The PDK used here is ASAP7 with modified .lib files: the timing, capacitance and power values were changed, while the .lef, .gds and wire RC files are unchanged. All results below are for the modified .lib, and differ from what the original PDK gives.

[src/rtl/uart_rx_ctrl.sv]
// UART receive controller: synchronises rx, sequences start/data/parity/stop bits
// against an external baud down-counter, and reports each frame with one-cycle pulses.
module uart_rx_ctrl #(
    parameter int unsigned CLKS_PER_BIT = 5208,
    parameter int unsigned DATA_BITS    = 8,
    parameter int unsigned PARITY_EN    = 0,
    parameter int unsigned PARITY_ODD   = 0,
    localparam int unsigned CNT_W       = $clog2(CLKS_PER_BIT)
) (
    input  logic                 clk,
    input  logic                 rst,
    input  logic                 rx,
    input  logic                 cnt_done,
    input  logic [CNT_W-1:0]     cnt_value,
    output logic                 cnt_en,
    output logic                 cnt_soft_rst,
    output logic [DATA_BITS-1:0] data_out,
    output logic                 data_valid,
    output logic                 parity_err,
    output logic                 frame_err,
    output logic                 busy
);

    localparam int unsigned IDX_W = $clog2(DATA_BITS + 1);
    localparam int unsigned HALF  = (CLKS_PER_BIT - 1) / 2;
    localparam logic        ODD   = (PARITY_ODD != 0);

    typedef enum logic [2:0] {IDLE, START, DATA, PARITY, STOP} state_t;

    state_t               state;
    logic                 rx_m;
    logic                 rx_s;
    logic                 rx_d;
    logic [IDX_W-1:0]     bit_idx;
    logic [DATA_BITS-1:0] shreg;
    logic                 par_mis;
    logic                 sample;

    // Mid-bit sample point of the current bit period
    assign sample       = (state != IDLE) && (cnt_value == CNT_W'(HALF));
    assign cnt_soft_rst = (state == IDLE);
    assign cnt_en       = (state != IDLE);
    assign busy         = (state != IDLE);

    // Two-flop synchroniser plus one delayed copy for falling-edge detection
    always_ff @(posedge clk or negedge rst) begin
        if (!rst) begin
            rx_m <= 1'b1;
            rx_s <= 1'b1;
            rx_d <= 1'b1;
        end else begin
            rx_m <= rx;
            rx_s <= rx_m;
            rx_d <= rx_s;
        end
    end

    always_ff @(posedge clk or negedge rst) begin
        if (!rst) begin
            state      <= IDLE;
            bit_idx    <= '0;
            shreg      <= '0;
            par_mis    <= 1'b0;
            data_out   <= '0;
            data_valid <= 1'b0;
            parity_err <= 1'b0;
            frame_err  <= 1'b0;
        end else begin
            data_valid <= 1'b0;
            parity_err <= 1'b0;
            frame_err  <= 1'b0;
            case (state)
                IDLE: begin
                    if (rx_d && !rx_s) begin
                        state   <= START;
                        par_mis <= 1'b0;
                    end
                end
                START: begin
                    if (sample && rx_s) begin
                        state <= IDLE;
                    end else if (cnt_done) begin
                        state   <= DATA;
                        bit_idx <= '0;
                    end
                end
                DATA: begin
                    if (sample) begin
                        shreg <= {rx_s, shreg[DATA_BITS-1:1]};
                    end
                    if (cnt_done) begin
                        bit_idx <= bit_idx + IDX_W'(1);
                        if (bit_idx == IDX_W'(DATA_BITS - 1)) begin
                            state <= (PARITY_EN != 0) ? PARITY : STOP;
                        end
                    end
                end
                PARITY: begin
                    if (sample) begin
                        par_mis <= (^shreg) ^ rx_s ^ ODD;
                    end
                    if (cnt_done) begin
                        state <= STOP;
                    end
                end
                STOP: begin
                    // Frame ends mid stop bit so an immediately following start edge is seen
                    if (sample) begin
                        state <= IDLE;
                        if (rx_s) begin
                            data_out   <= shreg;
                            data_valid <= 1'b1;
                            parity_err <= par_mis;
                        end else begin
                            frame_err <= 1'b1;
                        end
                    end
                end
                default: state <= IDLE;
            endcase
        end
    end

endmodule

[config.mk]
export PLATFORM = asap7
export DESIGN_NAME = uart_rx_ctrl
export DESIGN_NICKNAME = d
export VERILOG_FILES = /design/src/rtl/uart_rx_ctrl.sv
export SDC_FILE = /design/constraint.sdc
export NUM_CORES = 1
export LEC_CHECK = 0
export CAP_MARGIN = 25
export CORE_MARGIN = 1
export CORE_UTILIZATION = 40
export CORNER = TC
export CTS_CLUSTER_DIAMETER = 50
export DETAILED_ROUTE_END_ITERATION = 10
export DONT_BUFFER_PORTS = 1
export SLEW_MARGIN = 20
export SYNTH_ARGS = -nofsm -noshare
export SYNTH_HDL_FRONTEND = slang
export SYNTH_SLANG_ARGS = --single-unit
export TC_NLDM_LIB_FILES = /design/modified/asap7sc7p5t_AO_RVT_TT_nldm_211120.lib /design/modified/asap7sc7p5t_INVBUF_RVT_TT_nldm_220122.lib /design/modified/asap7sc7p5t_OA_RVT_TT_nldm_211120.lib /design/modified/asap7sc7p5t_SIMPLE_RVT_TT_nldm_211120.lib /design/modified/asap7sc7p5t_SEQ_RVT_TT_nldm_220123.lib
[constraint.sdc]
# times in ps, capacitances in fF
create_clock -name clk -period 490 [get_ports clk]
set_clock_uncertainty 20 [all_clocks]
set_input_delay 98 -clock clk [delete_from_list [all_inputs] [get_ports clk]]
set_output_delay 98 -clock clk [all_outputs]
set_load 0.5 [all_outputs]
[asap7_excerpts/config.mk]
# Some lines of asap7/config.mk
# The design's config.mk overrides what is set with ?=.
export DONT_USE_CELLS          = *x1p*_ASAP7* *xp*_ASAP7*
export DONT_USE_CELLS          += SDF* ICG*
export MIN_ROUTING_LAYER       ?= M2
export MIN_CLK_ROUTING_LAYER   ?= M4
export MAX_ROUTING_LAYER       ?= M7
[asap7_excerpts/tech.lef]
# Some lines of asap7/lef/asap7_tech_1x_201209.lef
LAYER M2
  TYPE ROUTING ;
  DIRECTION HORIZONTAL ;
  WIDTH 0.018 ;
  PITCH 0.045 0.036 ;
END M2
LAYER M3
  TYPE ROUTING ;
  DIRECTION VERTICAL ;
  PITCH 0.036 ;
  WIDTH 0.018 ;
END M3
LAYER M4
  TYPE ROUTING ;
  DIRECTION HORIZONTAL ;
  PITCH 0.048 ;
  WIDTH 0.024 ;
END M4
LAYER M5
  TYPE ROUTING ;
  DIRECTION VERTICAL ;
  PITCH 0.048 ;
  WIDTH 0.024 ;
END M5
LAYER M6
  TYPE ROUTING ;
  DIRECTION HORIZONTAL ;
  PITCH 0.064 ;
  WIDTH 0.032 ;
END M6
LAYER M7
  TYPE ROUTING ;
  DIRECTION VERTICAL ;
  PITCH 0.064 ;
  WIDTH 0.032 ;
  TYPE ROUTING ;
  DIRECTION VERTICAL ;
END M7
# Some lines of asap7/lef/asap7sc7p5t_28_R_1x_220121a.lef
SITE asap7sc7p5t
  CLASS CORE ;
  SIZE 0.054 BY 0.270 ;
END asap7sc7p5t
[asap7_excerpts/setRC.tcl]
# Some lines of asap7/setRC.tcl
# Resistance in kohm and capacitance in fF, per um of wire. Final timing uses extracted values instead.
set_layer_rc -layer M2 -resistance 4.62311E-02 -capacitance 1.84542E-01
set_layer_rc -layer M3 -resistance 3.63251E-02 -capacitance 1.53955E-01
set_layer_rc -layer M4 -resistance 2.03083E-02 -capacitance 1.89434E-01
set_layer_rc -layer M5 -resistance 1.93005E-02 -capacitance 1.71593E-01
set_layer_rc -layer M6 -resistance 1.18619E-02 -capacitance 1.76146E-01
set_layer_rc -layer M7 -resistance 1.25311E-02 -capacitance 1.47030E-01
set_wire_rc -signal -resistance 3.23151E-02 -capacitance 1.73323E-01
set_wire_rc -clock -resistance 5.13971E-02 -capacitance 1.44549E-01
[asap7_excerpts/modified/cells.lib]
/* Modified .lib (not the original ASAP7 values) */
/* Excerpt of the modified library that the flow read. It holds, for a selection of cell families,
   the type with the most instances after synthesis of run 1. Some cells of the worst setup path
   after synthesis of run 1 are included. Delay tables are given for some arcs of that path, cut to
   the rows and columns near its slews and loads. Further tables are examples, with their first few
   index points only. Units and nominal conditions, the same in each file, are given once. Other
   cells, attributes and tables are omitted. */
/* /design/modified/asap7sc7p5t_AO_RVT_TT_nldm_211120.lib (modified) */
library (asap7sc7p5t_AO_RVT_TT_nldm_211120) {
  delay_model : table_lookup;
  capacitive_load_unit (1,ff);
  leakage_power_unit : "1pW";
  time_unit : "1ps";
  voltage_unit : "1V";
  nom_voltage : 0.7;
  lu_table_template (delay_template_7x7_x1) {
    variable_1 : input_net_transition;
    variable_2 : total_output_net_capacitance;
  }
  cell (AOI21x1_ASAP7_75t_R) {
    area : 0.11664;
    leakage_power () {
      value : 116.802;
    }
    pin (Y) {
      direction : output;
      function : "(!A1 * !B) + (!A2 * !B)";
      timing () {
        related_pin : "A1";
        timing_sense : negative_unate;
        timing_type : combinational;
        cell_rise (delay_template_7x7_x1) {
          index_1 ("5, 10");
          index_2 ("0.36, 0.72, 1.44");
          values ( \
            "9.12863, 10.8358, 14.1161", \
            "10.522, 12.213, 15.5129" \
          );
        }
      }
    }
    pin (A1) {
      direction : input;
      capacitance : 1.01239;
    }
    pin (A2) {
      direction : input;
      capacitance : 0.876593;
    }
    pin (B) {
      direction : input;
      capacitance : 1.03228;
    }
  }
}
/* /design/modified/asap7sc7p5t_INVBUF_RVT_TT_nldm_220122.lib (modified) */
library (asap7sc7p5t_INVBUF_RVT_TT_nldm_211120) {
  lu_table_template (delay_template_7x7_x1) {
    variable_1 : input_net_transition;
    variable_2 : total_output_net_capacitance;
  }
  cell (BUFx2_ASAP7_75t_R) {
    area : 0.0729;
    leakage_power () {
      value : 192.361;
    }
    pin (Y) {
      direction : output;
      function : "A";
      timing () {
        related_pin : "A";
        timing_sense : positive_unate;
        timing_type : combinational;
        cell_rise (delay_template_7x7_x1) {
          index_1 ("10, 20, 40");
          index_2 ("2.88, 5.76, 11.52");
          values ( \
            "27.1124, 34.6247, 48.6638", \
            "31.1283, 38.4728, 52.5087", \
            "37.8688, 45.2899, 59.3858" \
          );
        }
      }
    }
    pin (A) {
      direction : input;
      capacitance : 0.512908;
    }
  }
  cell (INVx1_ASAP7_75t_R) {
    area : 0.04374;
    leakage_power () {
      value : 70.0876;
    }
    pin (Y) {
      direction : output;
      function : "!A";
      timing () {
        related_pin : "A";
        timing_sense : negative_unate;
        timing_type : combinational;
        cell_rise (delay_template_7x7_x1) {
          index_1 ("5, 10");
          index_2 ("0.72, 1.44, 2.88");
          values ( \
            "11.7422, 16.7301, 26.4783", \
            "14.7889, 19.747, 29.4319" \
          );
        }
      }
    }
    pin (A) {
      direction : input;
      capacitance : 0.52074;
    }
  }
}
/* /design/modified/asap7sc7p5t_OA_RVT_TT_nldm_211120.lib (modified) */
library (asap7sc7p5t_OA_RVT_TT_nldm_211120) {
  lu_table_template (delay_template_7x7_x1) {
    variable_1 : input_net_transition;
    variable_2 : total_output_net_capacitance;
  }
  power_lut_template (power_template_7x7_x1) {
    variable_1 : input_transition_time;
    variable_2 : total_output_net_capacitance;
  }
  cell (OA21x2_ASAP7_75t_R) {
    area : 0.10206;
    leakage_power () {
      value : 240.06;
    }
    pin (Y) {
      direction : output;
      function : "(A1 * B) + (A2 * B)";
      timing () {
        related_pin : "A2";
        timing_sense : positive_unate;
        timing_type : combinational;
        cell_rise (delay_template_7x7_x1) {
          index_1 ("20, 40, 80, 160");
          index_2 ("1.44, 2.88, 5.76");
          values ( \
            "36.1174, 41.456, 50.6055", \
            "43.8594, 49.2712, 58.4886", \
            "54.0315, 59.4845, 68.7761", \
            "67.6776, 73.434, 82.905" \
          );
        }
      }
      internal_power () {
        related_pin : "B";
        when : "(!A1 * A2)";
        rise_power (power_template_7x7_x1) {
          index_1 ("5, 10, 20");
          index_2 ("1.44, 2.88");
          values ( \
            "0.276328, 0.289681", \
            "0.270437, 0.283387", \
            "0.263779, 0.269775" \
          );
        }
      }
    }
    pin (A1) {
      direction : input;
      capacitance : 0.63234;
    }
    pin (A2) {
      direction : input;
      capacitance : 0.666776;
    }
    pin (B) {
      direction : input;
      capacitance : 0.652826;
    }
  }
}
/* /design/modified/asap7sc7p5t_SIMPLE_RVT_TT_nldm_211120.lib (modified) */
library (asap7sc7p5t_SIMPLE_RVT_TT_nldm_211120) {
  lu_table_template (delay_template_7x7_x1) {
    variable_1 : input_net_transition;
    variable_2 : total_output_net_capacitance;
  }
  power_lut_template (power_template_7x7_x1) {
    variable_1 : input_transition_time;
    variable_2 : total_output_net_capacitance;
  }
  cell (AND2x2_ASAP7_75t_R) {
    area : 0.08748;
    leakage_power () {
      value : 134.807;
    }
    pin (Y) {
      direction : output;
      function : "(A * B)";
    }
    pin (A) {
      direction : input;
      capacitance : 0.531659;
    }
    pin (B) {
      direction : input;
      capacitance : 0.578954;
    }
  }
  cell (AND4x1_ASAP7_75t_R) {
    area : 0.10206;
    pin (Y) {
      direction : output;
      function : "(A * B * C * D)";
      timing () {
        related_pin : "C";
        timing_sense : positive_unate;
        timing_type : combinational;
        cell_rise (delay_template_7x7_x1) {
          index_1 ("40, 80");
          index_2 ("0.72, 1.44");
          values ( \
            "36.0213, 40.2905", \
            "41.2257, 45.6113" \
          );
        }
      }
    }
    pin (A) {
      direction : input;
      capacitance : 0.654082;
    }
    pin (B) {
      direction : input;
      capacitance : 0.607773;
    }
    pin (C) {
      direction : input;
      capacitance : 0.604234;
    }
    pin (D) {
      direction : input;
      capacitance : 0.624557;
    }
  }
  cell (NAND2x1_ASAP7_75t_R) {
    area : 0.08748;
    leakage_power () {
      value : 121.343;
    }
    pin (Y) {
      direction : output;
      function : "(!A) + (!B)";
      timing () {
        related_pin : "A";
        timing_sense : negative_unate;
        timing_type : combinational;
        cell_rise (delay_template_7x7_x1) {
          index_1 ("5, 10, 20");
          index_2 ("0.72, 1.44");
          values ( \
            "12.7638, 16.4098", \
            "14.8738, 18.6394", \
            "19.3734, 23.068" \
          );
        }
      }
    }
    pin (A) {
      direction : input;
      capacitance : 0.792146;
    }
    pin (B) {
      direction : input;
      capacitance : 0.792265;
    }
  }
  cell (NOR3x1_ASAP7_75t_R) {
    area : 0.16038;
    leakage_power () {
      value : 118.044;
    }
    pin (Y) {
      direction : output;
      function : "(!A * !B * !C)";
      timing () {
        related_pin : "C";
        timing_sense : negative_unate;
        timing_type : combinational;
        cell_rise (delay_template_7x7_x1) {
          index_1 ("20, 40");
          index_2 ("1.44, 2.88, 5.76");
          values ( \
            "22.0056, 28.7405, 42.0762", \
            "26.0321, 33.4035, 47.0363" \
          );
        }
      }
    }
    pin (A) {
      direction : input;
      capacitance : 1.22373;
    }
    pin (B) {
      direction : input;
      capacitance : 1.18874;
    }
    pin (C) {
      direction : input;
      capacitance : 1.14874;
    }
  }
  cell (OR3x1_ASAP7_75t_R) {
    area : 0.08748;
    leakage_power () {
      value : 149.168;
    }
    pin (Y) {
      direction : output;
      function : "(A) + (B) + (C)";
    }
    pin (A) {
      direction : input;
      capacitance : 0.567849;
    }
    pin (B) {
      direction : input;
      capacitance : 0.53094;
    }
    pin (C) {
      direction : input;
      capacitance : 0.531214;
    }
  }
  cell (OR4x1_ASAP7_75t_R) {
    area : 0.10206;
    pin (Y) {
      direction : output;
      function : "(A) + (B) + (C) + (D)";
      timing () {
        related_pin : "D";
        timing_sense : positive_unate;
        timing_type : combinational;
        cell_fall (delay_template_7x7_x1) {
          index_1 ("5, 10, 20");
          index_2 ("0.72, 1.44, 2.88");
          values ( \
            "71.1476, 79.0449, 91.8468", \
            "73.1081, 80.981, 93.781", \
            "76.7251, 84.6385, 97.4371" \
          );
        }
      }
    }
    pin (A) {
      direction : input;
      capacitance : 0.572328;
    }
    pin (B) {
      direction : input;
      capacitance : 0.529781;
    }
    pin (C) {
      direction : input;
      capacitance : 0.525866;
    }
    pin (D) {
      direction : input;
      capacitance : 0.544543;
    }
  }
  cell (TIEHIx1_ASAP7_75t_R) {
    area : 0.04374;
    leakage_power () {
      value : 1.13111;
    }
    pin (H) {
      direction : output;
      function : "1";
    }
  }
  cell (XNOR2x2_ASAP7_75t_R) {
    area : 0.16038;
    leakage_power () {
      value : 255.46;
    }
    pin (Y) {
      direction : output;
      function : "(A * B) + (!A * !B)";
      timing () {
        related_pin : "A";
        timing_sense : positive_unate;
        timing_type : combinational;
        when : "B";
        cell_rise (delay_template_7x7_x1) {
          index_1 ("5, 10, 20");
          index_2 ("1.44, 2.88");
          values ( \
            "22.3441, 26.115", \
            "23.5222, 27.2926", \
            "25.8161, 29.574" \
          );
        }
      }
      internal_power () {
        related_pin : "B";
        when : "!A";
        rise_power (power_template_7x7_x1) {
          index_1 ("5, 10, 20");
          index_2 ("1.44, 2.88");
          values ( \
            "0.53866, 0.547282", \
            "0.534305, 0.54257", \
            "0.527892, 0.536157" \
          );
        }
      }
    }
    pin (A) {
      direction : input;
      capacitance : 1.10883;
    }
    pin (B) {
      direction : input;
      capacitance : 1.072;
    }
  }
}
/* /design/modified/asap7sc7p5t_SEQ_RVT_TT_nldm_220123.lib (modified) */
library (asap7sc7p5t_SEQ_RVT_TT_nldm_220123) {
  lu_table_template (delay_template_7x7) {
    variable_1 : input_net_transition;
    variable_2 : total_output_net_capacitance;
  }
  power_lut_template (passive_power_template_7x1) {
    variable_1 : input_transition_time;
  }
  cell (DFFASRHQNx1_ASAP7_75t_R) {
    area : 0.37908;
    leakage_power () {
      value : 323.182;
    }
    pin (QN) {
      direction : output;
      function : "IQN";
      timing () {
        related_pin : "CLK";
        timing_sense : non_unate;
        timing_type : rising_edge;
        cell_rise (delay_template_7x7) {
          index_1 ("5, 10, 20");
          index_2 ("0.72, 1.44, 2.88");
          values ( \
            "71.2875, 78.4969, 90.3522", \
            "73.6849, 80.8919, 92.7553", \
            "78.3489, 85.5799, 97.4305" \
          );
        }
      }
    }
    pin (CLK) {
      direction : input;
      capacitance : 0.398093;
      internal_power () {
        when : "(!D * !RESETN * !SETN * !QN)";
        rise_power (passive_power_template_7x1) {
          index_1 ("5, 10");
          values ( \
            "0.245653, 0.242979" \
          );
        }
      }
    }
    pin (D) {
      direction : input;
      capacitance : 0.483044;
    }
    pin (RESETN) {
      direction : input;
      capacitance : 0.636219;
    }
    pin (SETN) {
      direction : input;
      capacitance : 0.928327;
    }
    ff (IQN,IQNN) {
      clear : "!SETN";
      clocked_on : "CLK";
      next_state : "!D";
      preset : "!RESETN";
    }
  }
}
# results with the modified .lib
* The excerpt's cells in the synthesized netlist of run 1
** Instances and area
- DFFASRHQNx1 :: count 30, area 11.372 µm²
- INVx1 :: count 22, area 0.962 µm²
- OA21x2 :: count 11, area 1.123 µm²
- AND2x2 :: count 11, area 0.962 µm²
- NAND2x1 :: count 11, area 0.962 µm²
- AOI21x1 :: count 8, area 0.933 µm²
- XNOR2x2 :: count 7, area 1.123 µm²
- BUFx2 :: count 7, area 0.510 µm²
- OR3x1 :: count 6, area 0.525 µm²
- AND4x1 :: count 4, area 0.408 µm²
- OR4x1 :: count 2, area 0.204 µm²
- NOR3x1 :: count 1, area 0.160 µm²
- TIEHIx1 :: count 1, area 0.044 µm²
- types not in the excerpt (14) :: count 35, area 4.126 µm²
- all cells :: count 156, area 23.415 µm²

* Slew, load and delay along the worst setup path after synthesis of run 1
OpenSTA, ideal clock, no wires.
** Start of the path
- Path kind :: input-to-reg
- Input arrival :: 98.0 ps
** Arc by arc
- OR4x1 :: arc D -> Y, edges fall -> fall, slew at the input 0.0 ps, fanout 1, output load 1.15 fF, arc delay 73.9 ps
- NOR3x1 :: arc C -> Y, edges fall -> rise, slew at the input 33.2 ps, fanout 7, output load 4.63 fF, arc delay 40.0 ps
- AND4x1 :: arc C -> Y, edges rise -> rise, slew at the input 56.6 ps, fanout 1, output load 0.51 fF, arc delay 36.9 ps
- BUFx2 :: arc A -> Y, edges rise -> rise, slew at the input 13.9 ps, fanout 7, output load 5.26 fF, arc delay 34.8 ps
- BUFx2 :: arc A -> Y, edges rise -> rise, slew at the input 32.7 ps, fanout 10, output load 6.91 fF, arc delay 45.6 ps
- OA21x2 :: arc A2 -> Y, edges rise -> rise, slew at the input 41.7 ps, fanout 1, output load 0.48 fF, arc delay 40.7 ps
** End of the path
- Arrival time :: 370.0 ps
- Required time :: 439.7 ps
- Path slack :: 69.6 ps

# results with the modified .lib
==> results of run 1 <==
==> worst paths after layout <==
check / startpoint / to / slack [ps]
setup reg to reg: state[2]$_DFFE_PN0P_ / state[0]$_DFFE_PN0P_ / 74
setup / recovery: state[2]$_DFFE_PN0P_ / cnt_soft_rst / 64
min in group asynchronous: rst / par_mis$_DFFE_PN0P_ / 24
max in group asynchronous: rst / rx_m$_DFF_PN1_ / 335
hold / removal: rx / rx_m$_DFF_PN1_ / 10
hold reg to reg: rx_m$_DFF_PN1_ / rx_s$_DFF_PN1_ / 49
==> cell type report <==
| type | count | area share |
|---|---|---|
| clock buffer | 8 | 0.0309 |
| tie | 30 | 0.0496 |
| multi-input combinational | 90 | 0.363 |
| timing repair buffer | 4 | 0.0121 |
| inverter | 25 | 0.0529 |
| sequential | 30 | 0.430 |
| tap | 56 | 0.0617 |
==> worst reg2reg max path, stage delays in order, from the launching register on <==
cell and delay [ps]:
DFFASRHQNx1 113, NAND2x1 29, OR2x2 80, INVx8 23, OAI21x1 20, OA21x2 31
OA211x2 58, OAI21x1 20
==> power breakdown <==
group | internal (mW) | leakage [nW] | switching, mW | total (mW)
clock | 0.0275 | 1.35 | 0.0221 | 0.0496
combinational | 0.0522 | 14.3 | 0.0400 | 0.0922
sequential | 0.0592 | 5.58 | 0.0123 | 0.0715
total | 0.139 | 21.2 | 0.0744 | 0.213
==> sequential cells by signal (all words and copies together) (netlist names) <==
signal	count
frame_err	1
rx_m	1
shreg	8
rx_s	1
data_valid	1
parity_err	1
par_mis	1
bit_idx	4
rx_d	1
data_out	8
state	3
==> layout by cell type (no fill, tap or decap), drive strengths merged, types with 5 or more instances in the layout <==
| master | n |
|---|---|
| AOI21 | 8 |
| DFFASRHQN | 30 |
| AO32 | 5 |
| BUF | 12 |
| INV | 25 |
| OR3 | 6 |
| NAND2 | 11 |
| TIEHI | 30 |
| XNOR2 | 7 |
| AND3 | 8 |
| OA21 | 11 |
| AND2 | 11 |
| AO21 | 5 |
==> routing by layer <==
| layer | vias to the layer above | GRT usage |
|---|---|---|
| M7 | - | 0 |
| M6 | 0 | 0 |
| M5 | 0 | 0.0303 |
| M4 | 29 | 0.0249 |
| M3 | 76 | 0.105 |
| M2 | 807 | 0.118 |
| M1 | 537 | - |
==> synthesized netlist by cell type, types with 3 or more instances <==
library cell	instances	area, µm²
AND4x1	4	0.408
AO21x1	5	0.437
BUFx2	7	0.510
OA21x2	11	1.12
INVx8	3	0.437
AO32x1	5	0.583
DFFASRHQNx1	30	11.4
AOI21x1	8	0.933
AND3x1	8	0.700
OAI21x1	4	0.467
NAND2x1	11	0.962
INVx1	22	0.962
XNOR2x2	7	1.12
AND2x2	11	0.962
OR3x1	6	0.525
==> cell families (layout without fill, tap and decap cells) <==
logic type / count (synthesis) / count (layout) / synth area share
and+or+nand+nor: 46 / 46 / 0.179
buffers and inverters: 35 / 37 / 0.103
AOI/OAI and AO/OA: 36 / 36 / 0.176
xor gates and xnor gates: 8 / 8 / 0.0548
other: 1 / 30 / 0.00187
DFF: 30 / 30 / 0.486
==> results.ini, run 1 <==
[job]
drv_cap = 0

[setup_path]
cp-start-kind = flop
path_depth = 3
cp_top_family = flip-flops
cp_data_arrival_time_ps = 308
rr_worst_depth = 7
crit_fanout = 7
crit_path_cell_trace = NAND2x1 -> OR2x2 -> INVx8
path_buf_inv = 1
crit_type = flop to output pin
worstSetupEndpointType = output pin
slowest_stage = DFFASRHQNx1
cpPeakStageDelay_ps = 116
crit_required_ps = 372

[sta]
fin_tns_setup_ps = 0
fmax_mhz = 2350
setup_slack_ps = 64.1
setup_viol = 0
relSlewSlack = 0.547
final-hold-violation-count = 0
hold_slack_ps = 9.58
period_share = 0.869
rsz0062_at_grt = false
slew_viol_final = 0
worst_pin_slew_ps = 145
finalCriticalPeriod_ps = 426

[final_layout]
final_util = 0.459
fill_cells = 285
num-nets-final = 203
final_area_um2 = 26.4
synthToLayoutAreaGrowth_pct = 13.0
diodes = 0
drive_above_1_share = 0.267
seq_area_um2 = 11.4
fin_cells = 243
multi_input_comb_area_um2 = 9.59

[floorplan]
row_count = 28
die_w_um = 9.65
die_area_um2 = 93.1
start_util = 0.407
fp.dieH_um = 9.65
core_area_um2 = 57.6
pin_count = 31

[placed_design]
hpwl_um = 290
gp_congestion = 0.502
portBuffers = 0
dp.cells = 233
dp_slack_ps = 73.5
dpl_cell_area_um2 = 25.5

[global_route]
grt_pass1_vias = 1365
grt_pass1_wl_um = 638
overflow = 0
grt_usage = 0.0565
grt_start_max_net_pins = 31

[clocking]
clockBufferDepth = 2
clkTransAtPathRegs_ps = 31
cts_resized = 0
cts_hold_buf = 2
cts_max_level = 2
clock_latency_ps = 60
cts.sinks = 30
cts_buffers = 5
cts_tree = done
cts_root_buf = BUFx2
cts_setup_buffers = 0

[route]
wl_per_cell_um = 1.60
ant_nets = 0
m3_length_um = 182
drt_iter0_markers = 28
routed_wl_um = 390
first_pass_iters = 3
drc = 0
wl_m4_um = 30
vias_per_cell = 5.96
wl_m2_um = 147
route.vias.total = 1449
highest_layer = M5

[power]
total_leakage_power_nw = 21.2
ir_drop_mv = 1.79
total_power_uw = 213
power_density_mw_per_mm2 = 8060

[yosys]
syn-cell-area_um2 = 23.4
yosysUniqueCellTypes = 27
seq_area_frac_synth = 0.486
synthArstFlopShare = 1.00
ys_ff_latch = 30
synth.avg_cell_area_um2 = 0.150
synthFlopType = DFFASRHQNx1
yosysWarnings = 1
synthCells = 156

[min_path]
hp-class = primary input to flop
holdPathStages = 1

[run_status]
status = complete, no violations

Power figures use the tool's default switching activity.
==> run 2: changes to the inputs <==
--- a/config.mk
+++ b/config.mk
@@ -13,4 +13,5 @@
 export DETAILED_ROUTE_END_ITERATION = 10
 export DONT_BUFFER_PORTS = 1
+export HOLD_SLACK_MARGIN = 5.0
 export SLEW_MARGIN = 20
 export SYNTH_ARGS = -nofsm -noshare
==> constraint.sdc (replaced) <==
# times in ps, capacitances in fF
create_clock -name clk -period 490 [get_ports clk]
set_clock_uncertainty 20 [all_clocks]
set_input_delay 73.5 -clock clk [delete_from_list [all_inputs] [get_ports clk]]
set_output_delay 73.5 -clock clk [all_outputs]
set_load 0.5 [all_outputs]
# results with the modified .lib
==> results.ini, run 2 (same netlist as run 1, synthesis figures left out) <==
[run_status]
status = complete, no violations

[final_layout]
fill_cells = 313  ; +9.8%
final_cell_mix = 30 x DFFASRHQNx1, 30 x TIEHIx1, 22 x INVx1
drive_above_1_share = 0.279  ; +0.0116
diodes = 0  ; unchanged
num-nets-final = 206  ; +1.5%
final_area_um2 = 26.7  ; +0.77%
reg_top3 = data_out: 8 flops, shreg: 8 flops, bit_idx: 4 flops
synthToLayoutAreaGrowth_pct = 13.8
final_util = 0.463  ; +0.00355

[power]
total_leakage_power_nw = 21.3  ; +0.52%
pwr-share-seq = 0.334  ; about the same
ir_drop_mv = 1.47  ; -18%
power_density_mw_per_mm2 = 8010  ; -0.66%
clockPowerShare = 0.231  ; -0.002
total_power_uw = 214  ; +0.11%
power_switching_share = 0.348  ; -0.00105
internal_power_uw = 139  ; +0.27%
pwr-share-comb = 0.435  ; +0.003
p_switching_uw = 74.2  ; -0.19%

[clocking]
clock_latency_ps = 60  ; about the same
clockBufferDepth = 2  ; unchanged
cts_root_buf = BUFx2
clkTransAtPathRegs_ps = 32  ; about the same
cts_tree = done
cts_resized = 0  ; unchanged
cts_max_level = 2  ; unchanged
cts_hold_buf = 5  ; +3
cts.sinks = 30  ; unchanged
cts_setup_buffers = 0  ; unchanged
cts_buffers = 5  ; unchanged

[sta]
relSlewSlack = 0.540  ; -0.00730
worst_pin_slew_ps = 147  ; +2.33 ps
period_share = 0.854  ; -0.0153
final-hold-violation-count = 0  ; unchanged
slew_viol_final = 0  ; unchanged
rsz0062_at_grt = false
setup_slack_ps = 71.6  ; +7.49 ps
fmax_mhz = 2390  ; +1.8%
fin_tns_setup_ps = 0  ; unchanged
finalCriticalPeriod_ps = 418  ; -7.49 ps
setup_viol = 0  ; unchanged

[route]
drt_iter0_markers = 20  ; -29%
route.vias.total = 1429  ; -1.4%
wl_per_cell_um = 1.55  ; -3.5%
ant_nets = 0  ; unchanged
first_pass_iters = 3  ; unchanged
vias_per_cell = 5.81  ; -2.6%
routed_wl_um = 381  ; -2.3%
drc = 0  ; unchanged

[floorplan]
core_area_um2 = 57.6  ; unchanged
die_area_um2 = 93.1  ; unchanged
die_w_um = 9.65  ; unchanged
start_util = 0.407  ; unchanged
row_count = 28  ; unchanged
pin_count = 31  ; unchanged
fp.dieH_um = 9.65  ; unchanged

[setup_path]
crit_fanout = 7  ; unchanged
cp_top_family = compound AO/OA/AOI/OAI gates
cp_data_arrival_time_ps = 439  ; +131 ps
cp-start-kind = flop
crit_path_cell_trace = NAND2x1 -> OR2x2 -> INVx8 -> OAI21x1 -> OA21x2 -> OA211x2 -> AO32x1
crit_type = flop to flop
worstSetupEndpointType = flop
path_buf_inv = 1  ; unchanged
cpPeakStageDelay_ps = 117  ; +2 ps
slowest_stage = DFFASRHQNx1
crit_required_ps = 510  ; +138 ps
r2r_slack_ps = 72  ; -2 ps

[placed_design]
dpl_cell_area_um2 = 25.4  ; -0.34%
portBuffers = 0  ; unchanged
gp_congestion = 0.512  ; +2.0%
dp_slack_ps = 72.0  ; -1.56 ps
hpwl_um = 285  ; -1.8%

[min_path]
hp-class = primary input to flop

[global_route]
grt_start_max_net_pins = 31  ; unchanged
grt_pass1_wl_um = 610  ; -4.4%
overflow = 0  ; unchanged
grt_usage = 0.0538  ; -0.00270
grt_pass1_vias = 1379  ; +1.0%

[job]
drv_cap = 0  ; unchanged

## run 2: layout make-up
| class | count | area (µm²) | share of cell area |
|---|---|---|---|
| sequential | 30 | 11.4 | 0.427 |
| multi-input combinational | 90 | 9.59 | 0.360 |
| tap | 56 | 1.63 | 0.0613 |
| inverter | 25 | 1.40 | 0.0525 |
| tie | 30 | 1.31 | 0.0492 |
| clock buffer | 8 | 0.816 | 0.0306 |
| timing repair buffer | 7 | 0.525 | 0.0197 |
## run 2: through the flow
stage                     hold slack (ps)  cells
final                                13.4    246
after detailed placement             21.0    232
after global placement               20.2    232
after global routing                 6.38    246
after CTS                            6.91    245
after floorplan                      16.4    185
## run 2: path summary, 6_finish.rpt
kind                       cells after the start                 start                      end
setup / recovery                               7  state[2]$_DFFE_PN0P_     state[2]$_DFFE_PN0P_
hold / removal                                 2              cnt_done     state[1]$_DFFE_PN0P_
setup reg to reg                               7  state[2]$_DFFE_PN0P_     state[2]$_DFFE_PN0P_
hold reg to reg                                1        rx_m$_DFF_PN1_           rx_s$_DFF_PN1_
max in group asynchronous                      2                   rst           rx_s$_DFF_PN1_
min in group asynchronous                      2                   rst  data_out[7]$_DFFE_PN0P_
## run 2: power groups by stage
| stage | logic (mW) | clock network (mW) | registers, mW |
|---|---|---|---|
| after global routing | 0.0966 | 0.0531 | 0.0718 |
| final | 0.0928 | 0.0494 | 0.0713 |
| after detailed placement | 0.0899 | 0 | 0.0730 |
| after floorplan | 0.103 | 0 | 0.0704 |
| after CTS | 0.0923 | 0.0509 | 0.0711 |
| after global placement | 0.0889 | 0 | 0.0723 |
## run 2: layer usage
layer,global-route usage,up-vias,routed length [µm]
M7,0,-,0
M6,0,0,0
M5,0.0307,0,29
M4,0.0227,28,32
M3,0.108,87,186
M2,0.103,771,132
M1,-,543,-
## run 2: worst reg2reg max path, stage delays in order, from the launching register on
cell and delay [ps]:
DFFASRHQNx1 117, NAND2x1 40, OR2x2 76, INVx8 20
OAI21x1 15, OA21x2 37, OA211x2 43, AO32x1 30
